### config.mk
export PLATFORM = asap7
export DESIGN_NAME = commit_dests
export DESIGN_NICKNAME = d
export VERILOG_FILES = /design/src/rtl/commit_dests.sv
export SDC_FILE = /design/constraint.sdc
export NUM_CORES = 1
export LEC_CHECK = 0
export ABC_AREA = 1
export BUFFER_PORTS_ARGS = -buffer_cell BUFx4_ASAP7_75t_R
export CORE_ASPECT_RATIO = 0.9
export CORE_MARGIN = 1
export CORE_UTILIZATION = 40
export CORNER = WC
export CTS_BUF_LIST = BUFx4_ASAP7_75t_R
export CTS_CLUSTER_SIZE = 28
export DETAILED_ROUTE_END_ITERATION = 8
export PLACE_DENSITY = 0.64
export SLEW_MARGIN = 30
export SYNTH_ARGS = -nofsm -noshare
export SYNTH_HDL_FRONTEND = slang
export SYNTH_SLANG_ARGS = --single-unit
### constraint.sdc
# times in ps, capacitances in fF
create_clock -name clk -period 515 [get_ports clk]
set_input_delay 51.5 -clock clk [delete_from_list [all_inputs] [get_ports clk]]
set_output_delay 51.5 -clock clk [all_outputs]
set_load 10 [all_outputs]
### src/rtl/commit_dests.sv
// Write-back stage: retires dest0 then dest1 of a decoded step into the GPR file,
// and checks memory destinations against the step's write hints.
module commit_dests #(
    parameter logic [31:0] RESET_ESP          = 32'h0000_0000,
    parameter bit          CHECK_UNUSED_HINTS = 1'b1
) (
    input  logic        clk,
    input  logic        rst,
    input  logic        in_valid,
    output logic        in_ready,
    input  logic [1:0]  dest0_kind,
    input  logic [31:0] dest0_sel,
    input  logic [31:0] dest0_val,
    input  logic [1:0]  dest1_kind,
    input  logic [31:0] dest1_sel,
    input  logic [31:0] dest1_val,
    input  logic        reg_1byte,
    input  logic        prefix_operand_16bit,
    input  logic        hint1_is_write,
    input  logic [31:0] hint1_address,
    input  logic [31:0] hint1_data,
    input  logic        hint2_is_write,
    input  logic [31:0] hint2_address,
    input  logic [31:0] hint2_data,
    output logic [31:0] eax,
    output logic [31:0] ecx,
    output logic [31:0] edx,
    output logic [31:0] ebx,
    output logic [31:0] esp,
    output logic [31:0] ebp,
    output logic [31:0] esi,
    output logic [31:0] edi,
    output logic        done,
    output logic        err,
    output logic [2:0]  err_code
);

    typedef enum logic [1:0] {IDLE, D0, D1, FIN} state_t;

    localparam logic [1:0] K_REG = 2'b01;
    localparam logic [1:0] K_MEM = 2'b10;
    localparam logic [1:0] K_BAD = 2'b11;

    state_t state, next_state;

    logic [7:0][31:0] gpr;

    logic [1:0]  k0_q, k1_q;
    logic [31:0] s0_q, s1_q, v0_q, v1_q;
    logic        byte_q, w16_q;
    logic        h1_w_q, h2_w_q, h1_used, h2_used;
    logic [31:0] h1_a_q, h1_d_q, h2_a_q, h2_d_q;

    logic [1:0]  cur_kind;
    logic [31:0] cur_sel, cur_val, mask, old_val, wr_data;
    logic [2:0]  wr_idx;
    logic        reg_we, h1_take, h2_take, m1, m2, ev_err;
    logic [2:0]  ev_code;

    always_comb begin
        next_state = state;
        case (state)
            IDLE:    if (in_valid) next_state = D0;
            D0:      next_state = D1;
            D1:      next_state = FIN;
            default: next_state = IDLE;
        endcase
    end

    assign in_ready = (state == IDLE);
    assign done     = (state == FIN);

    always_comb begin
        cur_kind = (state == D1) ? k1_q : k0_q;
        cur_sel  = (state == D1) ? s1_q : s0_q;
        cur_val  = (state == D1) ? v1_q : v0_q;
        mask     = byte_q ? 32'h0000_00FF : (w16_q ? 32'h0000_FFFF : 32'hFFFF_FFFF);

        // In byte mode selectors 4-7 name AH/CH/DH/BH, i.e. bits [15:8] of regs 0-3.
        wr_idx  = (byte_q && cur_sel[2]) ? {1'b0, cur_sel[1:0]} : cur_sel[2:0];
        old_val = gpr[wr_idx];
        if (byte_q && cur_sel[2])
            wr_data = {old_val[31:16], cur_val[7:0], old_val[7:0]};
        else if (byte_q)
            wr_data = {old_val[31:8], cur_val[7:0]};
        else if (w16_q)
            wr_data = {old_val[31:16], cur_val[15:0]};
        else
            wr_data = cur_val;

        m1 = h1_w_q && !h1_used && (h1_a_q == cur_sel);
        m2 = h2_w_q && !h2_used && (h2_a_q == cur_sel);

        reg_we  = 1'b0;
        h1_take = 1'b0;
        h2_take = 1'b0;
        ev_err  = 1'b0;
        ev_code = 3'd0;

        if (state == D0 || state == D1) begin
            case (cur_kind)
                K_REG: reg_we = 1'b1;
                K_MEM: begin
                    if (m1) begin
                        h1_take = 1'b1;
                        if ((h1_d_q & mask) != (cur_val & mask)) begin
                            ev_err  = 1'b1;
                            ev_code = 3'd3;
                        end
                    end else if (m2) begin
                        h2_take = 1'b1;
                        if ((h2_d_q & mask) != (cur_val & mask)) begin
                            ev_err  = 1'b1;
                            ev_code = 3'd3;
                        end
                    end else begin
                        ev_err  = 1'b1;
                        ev_code = 3'd2;
                    end
                end
                K_BAD: begin
                    ev_err  = 1'b1;
                    ev_code = 3'd1;
                end
                default: ;
            endcase
        end else if (state == FIN && CHECK_UNUSED_HINTS &&
                     ((h1_w_q && !h1_used) || (h2_w_q && !h2_used))) begin
            ev_err  = 1'b1;
            ev_code = 3'd4;
        end
    end

    always_ff @(posedge clk) begin
        if (rst) begin
            state    <= IDLE;
            gpr      <= '0;
            gpr[4]   <= RESET_ESP;
            err      <= 1'b0;
            err_code <= 3'd0;
            k0_q     <= '0;
            k1_q     <= '0;
            s0_q     <= '0;
            s1_q     <= '0;
            v0_q     <= '0;
            v1_q     <= '0;
            byte_q   <= 1'b0;
            w16_q    <= 1'b0;
            h1_w_q   <= 1'b0;
            h2_w_q   <= 1'b0;
            h1_a_q   <= '0;
            h1_d_q   <= '0;
            h2_a_q   <= '0;
            h2_d_q   <= '0;
            h1_used  <= 1'b0;
            h2_used  <= 1'b0;
        end else begin
            state <= next_state;
            if (state == IDLE && in_valid) begin
                k0_q    <= dest0_kind;
                s0_q    <= dest0_sel;
                v0_q    <= dest0_val;
                k1_q    <= dest1_kind;
                s1_q    <= dest1_sel;
                v1_q    <= dest1_val;
                byte_q  <= reg_1byte;
                w16_q   <= prefix_operand_16bit;
                h1_w_q  <= hint1_is_write;
                h1_a_q  <= hint1_address;
                h1_d_q  <= hint1_data;
                h2_w_q  <= hint2_is_write;
                h2_a_q  <= hint2_address;
                h2_d_q  <= hint2_data;
                h1_used <= 1'b0;
                h2_used <= 1'b0;
            end
            if (reg_we)  gpr[wr_idx] <= wr_data;
            if (h1_take) h1_used <= 1'b1;
            if (h2_take) h2_used <= 1'b1;
            // Only the first error is recorded; err stays up until reset.
            if (ev_err && !err) begin
                err      <= 1'b1;
                err_code <= ev_code;
            end
        end
    end

    assign eax = gpr[0];
    assign ecx = gpr[1];
    assign edx = gpr[2];
    assign ebx = gpr[3];
    assign esp = gpr[4];
    assign ebp = gpr[5];
    assign esi = gpr[6];
    assign edi = gpr[7];

endmodule

==> results_tabular.tex, run 1 <==
\begin{tabular}{lr}
\hline
Metric & Value \\
\hline
\multicolumn{2}{l}{\textbf{Status}} \\
Status & finished, violations left \\
Violations in the final reports & negative setup slack \\
\multicolumn{2}{l}{\textbf{Pwr}} \\
Power consumption & 2.957 mW \\
Combinational power share & 37.6\% \\
Flop pwr share & 37.1\% \\
Areal power density over the cells & 4764 nW/um\^{}2 \\
Switching power of the nets & 1.012 mW \\
Power share of the clock group & 25.3\% \\
Internal & 1.936 mW \\
Worst IR Drop VDD & 0.001863 V \\
Leakage & 9072 nW \\
Switching share of power & 34.21\% \\
\multicolumn{2}{l}{\textbf{Clock tree}} \\
CTS root buffer & BUFx4 \\
Clock slew seen by the registers of the worst setup and hold paths & 27 ps \\
Clk Latency, worst-skew pair & 171 ps \\
Clock tree from TritonCTS & done \\
Inserted Clock Buffers & 97 \\
Maximum number of buffers from clock root to sink & 3 \\
\# H-tree levels & 3 \\
\# clock sinks & 528 \\
\multicolumn{2}{l}{\textbf{Routing}} \\
M4 WL & 1.475 mm \\
DRT iter0 DRCs & 499 \\
Number of optimization iterations in the first detailed-route pass & 4 \\
M2 Wirelength & 5.256 mm \\
M3 routed wirelength & 7.267 mm \\
Final antenna-violating net count & 0 \\
DRC viols & 0 \\
Total Wirelength & 14.68 mm \\
Routed length per instance & 2.531 um \\
Highest routed metal layer & M6 \\
Number of vias after detailed routing & 40850 \\
Number of vias per cell after detailed routing & 7.045 \\
\multicolumn{2}{l}{\textbf{Yosys}} \\
Most used standard cell by instance count after synthesis & OA21x2 \\
Synthesized flop and latch total & 528 \\
Mapped Avg Cell Area & 0.1210 um\^{}2 \\
Share of flip-flops with an asynchronous set or reset & 0\% \\
Main combinational cell family by area after synthesis & compound AO/OA/AOI/OAI gates \\
Share of synthesized cell area in and, or, nand and nor gates & 15.34\% \\
Yosys cell types & 33 \\
Post-synthesis net count & 3869 \\
Synth Warn \# & 1 \\
Most used standard cells in the synthesized netlist & 603 x OA21x2, 545 x INVx1, 528 x DFFHQNx1 \\
Xor-xnor portion of the synthesized cell area & 0.6254\% \\
Yosys top cell by area & DFFHQNx1 \\
Area fraction in compound gates after synthesis & 37.94\% \\
Synth area leaders & DFFHQNx1 35\%, OA21x2 14\%, AOI21x1 12\% \\
Adder-cell area share of the yosys netlist & 0\% \\
Share of the synthesized area in the top cell type & 35.31\% \\
Post-synthesis instance total & 3602 \\
Sequential-to-total area share from yosys stat & 35.31\% \\
Commonest register cell after synthesis & DFFHQNx1 \\
Post-synthesis instance area & 436.0 um\^{}2 \\
\multicolumn{2}{l}{\textbf{STA}} \\
Fmax achieved & 1.419 GHz \\
Count of endpoints failing hold in the final timing report & 0 \\
Transition time of the tightest slew-check pin & 216.6 ps \\
Final worst setup slack & -189.9 ps \\
Number of pins exceeding their max-slew limit in the final report & 0 \\
Crit path time final & 704.9 ps \\
Worst Hold Margin & 15.03 ps \\
Unrepaired setup endpoints after global routing & true \\
Slew HR & 32.31\% \\
Final period utilization & 136.9\% \\
Finish-stage setup viols & 423 \\
Setup skew after layout & 15.49 ps \\
\multicolumn{2}{l}{\textbf{Floorplan}} \\
Full die area & 1226 um\^{}2 \\
Horizontal die dimension & 36.80 um \\
Number of I/O pins & 529 \\
Starting density of the core & 40.44\% \\
Core area & 1078 um\^{}2 \\
Die H & 33.32 um \\
Row cnt & 115 \\
\multicolumn{2}{l}{\textbf{Finish}} \\
Non-filler cells, final & 5799 \\
Number of nets in the layout & 5719 \\
Count of antenna diodes in the layout & 0 \\
Layout cell share with drive strength beyond 1 & 53.00\% \\
P\&R area growth vs syn & 42.35\% \\
Fillcell total & 5329 \\
\multicolumn{2}{l}{\textbf{Place}} \\
Final weighted congestion in routability-driven placement & 0.5880 \\
Number of input and output port buffers inserted & 528 \\
DP Worst Slack & -171.1 ps \\
Count of placed standard cells including taps & 4529 \\
HPWL Detailed & 9.931 mm \\
\multicolumn{2}{l}{\textbf{Critical path}} \\
Crit path buf inv count & 3 \\
Worst path max stage delay & 120 ps \\
CP startpoint kind & flip-flop \\
Cell repeated most along the worst path & OAI21x1 \\
Capturing element type of the critical path & flip-flop \\
Largest fanout on the critical path & 42 \\
Cell breakdown of the critical path & BUFx6f -> BUFx10 -> NAND3x1 -> NAND2x1 -> XOR2x2 -> NOR2x1 -> NAND2x1 -> NOR3x1 -> NAND3x1 -> OAI21x1 -> AOI21x1 -> OAI21x1 -> BUFx3 -> OAI21x1 -> NOR2x2 \\
Startpoint-to-endpoint class of the critical path & flip-flop to flip-flop \\
Crit path max-delay family & simple AND/OR/NAND/NOR gates \\
Max stage delay cell, worst path & DFFHQNx3 \\
Worst EP arrival & 870 ps \\
Data required time of the worst path & 680 ps \\
\multicolumn{2}{l}{\textbf{Global route}} \\
Via count of the first global-routing pass & 36680 \\
Congestion Overflow GR & 0 \\
Largest net degree at the start of global routing & 102 \\
First-pass GRT wire length & 21.19 mm \\
Overall Global Routing Usage & 13.84\% \\
\multicolumn{2}{l}{\textbf{Worst hold path}} \\
Hold Path Class & primary input to flip-flop \\
\multicolumn{2}{l}{\textbf{Flow run}} \\
Max-cap violations & 0 \\
\hline
\end{tabular}
## metal layers
| layer | up-vias | track usage, % |
|---|---|---|
| M7 | - | 0 |
| M6 | 0 | 0 |
| M5 | 2 | 4.034 |
| M4 | 650 | 3.447 |
| M3 | 2800 | 28.67 |
| M2 | 21940 | 31.15 |
| M1 | 15470 | - |
## placed cells by master (no fill, tap or decap), types with 15 or more instances in the layout
master	instances
OA21x2	603
INVx2	26
OA22x2	20
OAI21x1	165
DFFHQNx1	525
BUFx6f	137
BUFx12f	21
AO21x1	302
NAND3x1	72
AOI21x1	434
XOR2x2	15
AND2x2	18
BUFx4	662
BUFx3	58
NAND2x2	32
INVx1	540
BUFx2	1252
NOR2x1	193
NAND2x1	298
## layout make-up
| class | instances | area, um^2 | share of cell area (%) |
|---|---|---|---|
| Tap cell | 288 | 8.398 | 1.353 |
| Sequential cell | 528 | 154.0 | 24.82 |
| Multi-Input combinational cell | 2245 | 238.3 | 38.39 |
| Inverter | 559 | 24.99 | 4.027 |
| Clock inverter | 24 | 1.881 | 0.3031 |
| Clock buffer | 134 | 13.68 | 2.204 |
| Timing Repair Buffer | 2021 | 179.4 | 28.90 |
## power by group through the flow
stage	Clock [mW]	Combinational, mW	Sequential (mW)
after floorplan	0	0.715	1.12
after global placement	0	0.948	1.13
after detailed placement	0	0.950	1.13
after CTS	0.749	1.08	1.10
after global routing	0.790	1.15	1.10
final	0.748	1.11	1.10
## worst paths after layout
| check | from | to | slack (ps) | cells after the start |
|---|---|---|---|---|
| setup / recovery | state[0]$_SDFFE_PP0P_ | err_code[0]$_SDFFE_PP0P_ | -190 | 15 |
| setup reg to reg | state[0]$_SDFFE_PP0P_ | err_code[0]$_SDFFE_PP0P_ | -190 | 15 |
| hold reg to reg | ebx[2]$_SDFFE_PP0P_ | ebx[2]$_SDFFE_PP0P_ | 98 | 2 |
| hold / removal | dest0_sel[31] | s0_q[31]$_SDFFE_PP0P_ | 15 | 5 |
## logic make-up after synthesis
group           count (synthesis)
buf+inv                       829
simple gates                  669
xor+xnor                       17
flops                         528
compound gates               1559
## timing repair
action	in CTS	in global routing
hold buffers	947	110
pin swaps	22	37
resized for setup	146	20
setup buffers	32	8
gates cloned	12	1
hold endpoints to repair	304	125
endpoints found under the setup margin	465	456
## through the flow
stage	TNS (ps)	area, um^2	util [%]
global placement	-44052	514.6	47.73
floorplan	-9442	436.7	-
detailed placement	-46074	514.6	47.73
finish	-37971	620.6	57.57
global route	-42164	620.6	57.57
CTS	-33894	610.0	56.58
## worst reg2reg max path, delay by kind of cell, from the launching register on
family                 cells  stage delay, ps
AND/OR/NAND/NOR            7             295
buffers and inverters      3             127
flip-flops                 1             120
AO/OA/AOI/OAI              4             103
XOR/XNOR                   1              54
Power figures use the tool's default switching activity.
==> run 2: changes to the inputs <==
--- a/config.mk
+++ b/config.mk
@@ -7,6 +7,8 @@
 export LEC_CHECK = 0
 export ABC_AREA = 1
 export BUFFER_PORTS_ARGS = -buffer_cell BUFx4_ASAP7_75t_R
+export CELL_PAD_IN_SITES_DETAIL_PLACEMENT = 0
+export CELL_PAD_IN_SITES_GLOBAL_PLACEMENT = 1
 export CORE_ASPECT_RATIO = 0.9
 export CORE_MARGIN = 1
 export CORE_UTILIZATION = 40
@@ -14,7 +16,7 @@
 export CTS_BUF_LIST = BUFx4_ASAP7_75t_R
 export CTS_CLUSTER_SIZE = 28
 export DETAILED_ROUTE_END_ITERATION = 8
-export PLACE_DENSITY = 0.64
+export PLACE_DENSITY = 0.76
 export SLEW_MARGIN = 30
 export SYNTH_ARGS = -nofsm -noshare
 export SYNTH_HDL_FRONTEND = slang
==> constraint.sdc (replaced) <==
# times in ps, capacitances in fF
create_clock -name clk -period 660 [get_ports clk]
set_input_delay 66 -clock clk [delete_from_list [all_inputs] [get_ports clk]]
set_output_delay 66 -clock clk [all_outputs]
set_load 10 [all_outputs]
==> results_tabular.tex, run 2 (synthesized netlist as in run 1, its figures left out) <==
\begin{tabular}{lr}
\hline
Metric & Value \\
\hline
\multicolumn{2}{l}{\textbf{STA}} \\
Fmax achieved & 1.507 GHz \\
Slew HR & 31.93\% \\
Final period utilization & 100.5\% \\
Finish-stage setup viols & 4 \\
Unrepaired setup endpoints after global routing & true \\
Final worst setup slack & -3.470 ps \\
Crit path time final & 663.5 ps \\
Transition time of the tightest slew-check pin & 217.8 ps \\
Setup skew after layout & 17.85 ps \\
Number of pins exceeding their max-slew limit in the final report & 0 \\
Count of endpoints failing hold in the final timing report & 0 \\
\multicolumn{2}{l}{\textbf{Critical path}} \\
Worst path max stage delay & 119 ps \\
Register-to-register setup slack & -3 ps \\
Destination of the worst register-to-register timing path & err\_code[2]\$\_SDFFE\_PP0P\_ \\
Data required time of the worst path & 803 ps \\
Worst Reg2Reg Path Length in Cells & 17 \\
Worst EP arrival & 806 ps \\
Largest fanout on the critical path & 8 \\
Startpoint-to-endpoint class of the critical path & flip-flop to flip-flop \\
Reg-to-reg critical path startpoint & state[0]\$\_SDFFE\_PP0P\_ \\
Crit path buf inv count & 5 \\
Capturing element type of the critical path & flip-flop \\
Crit path max-delay family & simple AND/OR/NAND/NOR gates \\
CP startpoint kind & flip-flop \\
Max stage delay cell, worst path & DFFHQNx3 \\
Cell breakdown of the critical path & BUFx6f -> BUFx6f -> BUFx6f -> NAND3x1 -> AND2x2 -> BUFx2 -> AOI22x1 -> NAND2x1 -> NOR2x1 -> NAND2x1 -> NOR3x2 -> AOI21x1 -> AOI21x1 -> OAI21x1 -> BUFx3 -> NAND2x1 -> AOI21x1 \\
\multicolumn{2}{l}{\textbf{Routing}} \\
Total Wirelength & 13.75 mm \\
Number of optimization iterations in the first detailed-route pass & 4 \\
DRT iter0 DRCs & 465 \\
Number of vias after detailed routing & 38160 \\
Number of vias per cell after detailed routing & 7.092 \\
DRC viols & 0 \\
Routed length per instance & 2.556 um \\
Final antenna-violating net count & 0 \\
\multicolumn{2}{l}{\textbf{Status}} \\
Status & finished, violations left \\
Violations in the final reports & negative setup slack \\
\multicolumn{2}{l}{\textbf{Worst hold path}} \\
Beginning of the worst hold path & rst \\
Worst min-delay path endpoint & eax[11]\$\_SDFFE\_PP0P\_ \\
Worst hold path cell count & 5 \\
Hold Path Class & primary input to flip-flop \\
\multicolumn{2}{l}{\textbf{Finish}} \\
Final non-filler cell area & 582.3 um\^{}2 \\
Most used cells in the layout excluding fill and tap cells & 916 x BUFx2, 656 x BUFx4, 603 x OA21x2 \\
Layout cell share with drive strength beyond 1 & 48.59\% \\
P\&R area growth vs syn & 33.55\% \\
Count of antenna diodes in the layout & 0 \\
Leading cell type in the layout, fill and taps excluded & BUFx2 \\
Final cell utilization of the core & 54.01\% \\
Number of nets in the layout & 5295 \\
\multicolumn{2}{l}{\textbf{Global route}} \\
Overall Global Routing Usage & 13.09\% \\
Largest net degree at the start of global routing & 102 \\
Congestion Overflow GR & 0 \\
Via count of the first global-routing pass & 34890 \\
First-pass GRT wire length & 20.04 mm \\
\multicolumn{2}{l}{\textbf{Clock tree}} \\
Maximum number of buffers from clock root to sink & 3 \\
Clock slew seen by the registers of the worst setup and hold paths & 27 ps \\
\# H-tree levels & 3 \\
Clock tree from TritonCTS & done \\
Inserted Clock Buffers & 97 \\
CTS root buffer & BUFx4 \\
\# clock sinks & 528 \\
Clk Latency, worst-skew pair & 175 ps \\
\multicolumn{2}{l}{\textbf{Floorplan}} \\
Core area & 1078 um\^{}2 \\
Starting density of the core & 40.44\% \\
Full die area & 1226 um\^{}2 \\
Number of I/O pins & 529 \\
Row cnt & 115 \\
Horizontal die dimension & 36.80 um \\
Die H & 33.32 um \\
\multicolumn{2}{l}{\textbf{Place}} \\
HPWL Detailed & 9.847 mm \\
DP Worst Slack & -30.87 ps \\
Final weighted congestion in routability-driven placement & 0.6163 \\
Standard cell area after detailed placement & 499.8 um\^{}2 \\
Number of input and output port buffers inserted & 528 \\
\multicolumn{2}{l}{\textbf{Pwr}} \\
Power consumption & 2.249 mW \\
Areal power density over the cells & 3863 nW/um\^{}2 \\
Leakage & 8438 nW \\
Worst IR Drop VDD & 0.001372 V \\
\multicolumn{2}{l}{\textbf{Flow run}} \\
Max-cap violations & 0 \\
\hline
\end{tabular}
## run 2: cell type report
cell class,instances,area [um^2]
fill,5965,495.8
multi-input combinational,2245,236.2
sequential,528,154.0
timing repair buffer,1597,143.4
inverter,559,24.89
clock buffer,129,13.17
tap,288,8.398
clock inverter,34,2.158
## run 2: metal layers
metal	wire (um)	track usage [%]	share of wire, %
M7	3	0	0.022
M6	0	0	0
M5	565	3.162	4.1
M4	1353	3.365	9.8
M3	6672	26.86	49
M2	5158	30.27	38
## run 2: metrics by stage
stage               hold slack [ps]  TNS [ps]  std cells
CTS                           2.077    -10.48       5334
detailed placement            97.64    -125.5       4370
floorplan                     83.14         0       3602
finish                        19.55    -4.356       5380
global placement              97.01    -153.9       4368
global route                 0.1261     -1151       5380
## run 2: where the power goes
part	total [mW]	switching, mW	internal [mW]
registers	0.857	0.0380	0.817
clock network	0.577	0.294	0.283
logic	0.815	0.441	0.368
total	2.25	0.773	1.47
## run 2: worst reg2reg max path: cells and delay by family (launching register included)
family	cells	stage delay, ps
AO/OA/AOI/OAI	5	116
AND/OR/NAND/NOR	7	220
buffers and inverters	5	185
flip-flops	1	119
## run 2: repair_timing
item | CTS | global route
endpoints found under the hold margin | 310 | 29
endpoints found under the setup margin | 125 | 156
setup buffers | 4 | 5
pin swaps | 9 | 14
hold buffers | 797 | 29
resized for setup | 29 | 28
cloned | 0 | 2
## run 2: worst max-delay path by stage
stage	from	endpoint	depth (start not counted)	slack [ps]
floorplan	byte_q$_SDFFE_PP0P_	err_code[0]$_SDFFE_PP0P_	17	70
global placement	state[1]$_SDFFE_PP0P_	err_code[2]$_SDFFE_PP0P_	16	-31
detailed placement	state[1]$_SDFFE_PP0P_	err_code[2]$_SDFFE_PP0P_	16	-31
CTS	state[1]$_SDFFE_PP0P_	err_code[2]$_SDFFE_PP0P_	17	-9
global route	state[1]$_SDFFE_PP0P_	err_code[2]$_SDFFE_PP0P_	18	-22
finish	state[0]$_SDFFE_PP0P_	err_code[2]$_SDFFE_PP0P_	17	-3
==> run 3: changes to the inputs <==
--- a/config.mk
+++ b/config.mk
@@ -10,13 +10,14 @@
 export CELL_PAD_IN_SITES_DETAIL_PLACEMENT = 0
 export CELL_PAD_IN_SITES_GLOBAL_PLACEMENT = 1
 export CORE_ASPECT_RATIO = 0.9
-export CORE_MARGIN = 1
+export CORE_MARGIN = 1.2
 export CORE_UTILIZATION = 40
 export CORNER = WC
 export CTS_BUF_LIST = BUFx4_ASAP7_75t_R
 export CTS_CLUSTER_SIZE = 28
 export DETAILED_ROUTE_END_ITERATION = 8
 export PLACE_DENSITY = 0.76
+export SKIP_LAST_GASP = 1
 export SLEW_MARGIN = 30
 export SYNTH_ARGS = -nofsm -noshare
 export SYNTH_HDL_FRONTEND = slang
==> results_tabular.tex, run 3 (synthesized netlist as in run 1, its figures left out) <==
\begin{tabular}{lr}
\hline
Metric & Value \\
\hline
\multicolumn{2}{l}{\textbf{Status}} \\
Status & finished, violations left \\
Violations in the final reports & negative setup slack \\
\multicolumn{2}{l}{\textbf{Pwr}} \\
Switching share of power & 34.35\% \\
Flop pwr share & 37.7\% \\
Power share of the clock group & 26.0\% \\
Power consumption & 2.275 mW \\
Areal power density over the cells & 3858 nW/um\^{}2 \\
Combinational power share & 36.2\% \\
Leakage & 8551 nW \\
Worst IR Drop VDD & 0.001241 V \\
Switching power of the nets & 781.5 uW \\
Internal & 1.485 mW \\
\multicolumn{2}{l}{\textbf{Global route}} \\
First-pass GRT wire length & 20.18 mm \\
Via count of the first global-routing pass & 34750 \\
Congestion Overflow GR & 0 \\
Largest net degree at the start of global routing & 80 \\
Overall Global Routing Usage & 12.75\% \\
\multicolumn{2}{l}{\textbf{Routing}} \\
DRT iter0 DRCs & 598 \\
Highest routed metal layer & M5 \\
M3 routed wirelength & 6.675 mm \\
Number of vias per cell after detailed routing & 7.023 \\
Routed length per instance & 2.527 um \\
M2 Wirelength & 5.199 mm \\
DRC viols & 0 \\
Total Wirelength & 13.83 mm \\
Number of optimization iterations in the first detailed-route pass & 4 \\
Final antenna-violating net count & 0 \\
Number of vias after detailed routing & 38420 \\
M4 WL & 1.306 mm \\
\multicolumn{2}{l}{\textbf{Finish}} \\
Most used cells in the layout excluding fill and tap cells & 1000 x BUFx2, 659 x BUFx4, 603 x OA21x2 \\
Count of antenna diodes in the layout & 0 \\
P\&R area growth vs syn & 35.25\% \\
Combined area of the multi-input logic cells & 237.1 um\^{}2 \\
Leading cell type in the layout, fill and taps excluded & BUFx2 \\
Final non-filler cell area & 589.7 um\^{}2 \\
Number of nets in the layout & 5378 \\
Fillcell total & 5826 \\
FF+latch area & 154.0 um\^{}2 \\
Layout cell share with drive strength beyond 1 & 49.90\% \\
\multicolumn{2}{l}{\textbf{Critical path}} \\
Worst EP arrival & 820 ps \\
Data required time of the worst path & 805 ps \\
Register-to-register setup slack & -15 ps \\
CP startpoint kind & flip-flop \\
Startpoint-to-endpoint class of the critical path & flip-flop to flip-flop \\
Capturing element type of the critical path & flip-flop \\
Largest fanout on the critical path & 24 \\
\multicolumn{2}{l}{\textbf{Clock tree}} \\
CTS root buffer & BUFx4 \\
Clock tree from TritonCTS & done \\
\# H-tree levels & 3 \\
Maximum number of buffers from clock root to sink & 3 \\
Inserted Clock Buffers & 97 \\
Clk Latency, worst-skew pair & 176 ps \\
Clock slew seen by the registers of the worst setup and hold paths & 29 ps \\
\# clock sinks & 528 \\
\multicolumn{2}{l}{\textbf{STA}} \\
Unrepaired setup endpoints after global routing & true \\
Crit path time final & 675.1 ps \\
Summed negative setup slack over all endpoints & -32.66 ps \\
Number of pins exceeding their max-slew limit in the final report & 0 \\
Final worst setup slack & -15.12 ps \\
Fmax achieved & 1.481 GHz \\
Slew HR & 32.10\% \\
Transition time of the tightest slew-check pin & 217.3 ps \\
Finish-stage setup viols & 4 \\
Final period utilization & 102.3\% \\
Count of endpoints failing hold in the final timing report & 0 \\
Setup skew after layout & 15.82 ps \\
\multicolumn{2}{l}{\textbf{Floorplan}} \\
Row cnt & 115 \\
Die H & 33.72 um \\
Starting density of the core & 40.44\% \\
Core area & 1078 um\^{}2 \\
Horizontal die dimension & 37.20 um \\
Number of I/O pins & 529 \\
Full die area & 1254 um\^{}2 \\
\multicolumn{2}{l}{\textbf{Place}} \\
Standard cell area after detailed placement & 499.4 um\^{}2 \\
Number of input and output port buffers inserted & 528 \\
Final weighted congestion in routability-driven placement & 0.5919 \\
HPWL Detailed & 9.903 mm \\
\multicolumn{2}{l}{\textbf{Flow run}} \\
Max-cap violations & 0 \\
\multicolumn{2}{l}{\textbf{Worst hold path}} \\
Hold Path Class & primary input to flip-flop \\
\hline
\end{tabular}
## run 3: cell types whose count changed in the layout (fill, tap and decap cells not counted), moves of 3 or more
cell and change:
BUFx4 +3, AO32x2 +6, NAND2x1 -12, BUFx2 +84
NOR2x2 +5, NAND2x2 +12, BUFx3 +11, BUFx16f -4
BUFx5 -3, BUFx6f -9, NOR2x1 -5, BUFx4f -3
BUFx12f +7, AO32x1 -6
## run 3: path summary, 6_finish.rpt
kind                               from                        to  cells after the start
setup reg to reg  state[0]$_SDFFE_PP0P_  err_code[1]$_SDFFE_PP0P_                     17
hold / removal           hint2_is_write       h2_w_q$_SDFFE_PP0P_                      5
setup / recovery  state[0]$_SDFFE_PP0P_  err_code[1]$_SDFFE_PP0P_                     17
hold reg to reg     edi[3]$_SDFFE_PP0P_       edi[3]$_SDFFE_PP0P_                      2
## run 3: power by group through the flow
stage          Combinational (mW)  Sequential [mW]  Clock [mW]
5_1_grt                     0.859            0.860       0.629
3_3_place_gp                0.699            0.883           0
3_5_place_dp                0.702            0.882           0
2_1_floorplan               0.555            0.876           0
6_report                    0.825            0.858       0.592
4_1_cts                     0.805            0.857       0.596
## run 3: layer usage
layer | vias to the layer above | track usage, %
M1 | 14800 | -
M2 | 20730 | 29.41
M3 | 2334 | 26.10
M4 | 546 | 2.944
M5 | 0 | 3.535
M6 | 0 | 0
M7 | - | 0
## run 3: metrics by stage
step	utilization (%)	hold WS, ps	std cells	setup WS (ps)
floorplan	-	83.14	3602	70.16
global placement	46.23	96.99	4360	-13.72
detailed placement	46.32	97.33	4364	-18.94
CTS	53.72	2.399	5350	-12.61
global route	54.69	-0.9320	5470	-38.57
finish	54.69	21.17	5470	-15.12
## run 3: final cells by class
| type | instances | area share [%] |
|---|---|---|
| multi-input cells | 2245 | 40.20 |
| flip-flops and latches | 528 | 26.12 |
| repair buffers | 1680 | 25.29 |
| inverters | 559 | 4.218 |
| clock buffers | 132 | 2.285 |
| well taps | 288 | 1.424 |
| clock inverters | 38 | 0.4574 |
## run 3: what timing repair did
| item | in CTS | in global routing |
|---|---|---|
| hold buffers | 796 | 113 |
| setup endpoints to repair | 245 | 253 |
| setup buffers | 19 | 4 |
| resized for setup | 77 | 20 |
| pin swaps | 19 | 11 |
| gates cloned | 1 | 2 |
| hold endpoints to repair | 293 | 126 |
## run 3: critical path: stages (launching register included)
cell and delay, ps:
DFFHQNx3 125, INVx4 23, BUFx10 51, BUFx12f 40, OAI21x1 17, AND2x2 39
NOR2x1 23, NOR2x1 32, NAND2x1 24, NOR2x1 27, NAND2x1 35, NOR3x2 31
AOI21x1 27, AOI21x1 20, OAI21x1 41, BUFx3 40, OAI21x1 19, NOR2x2 18
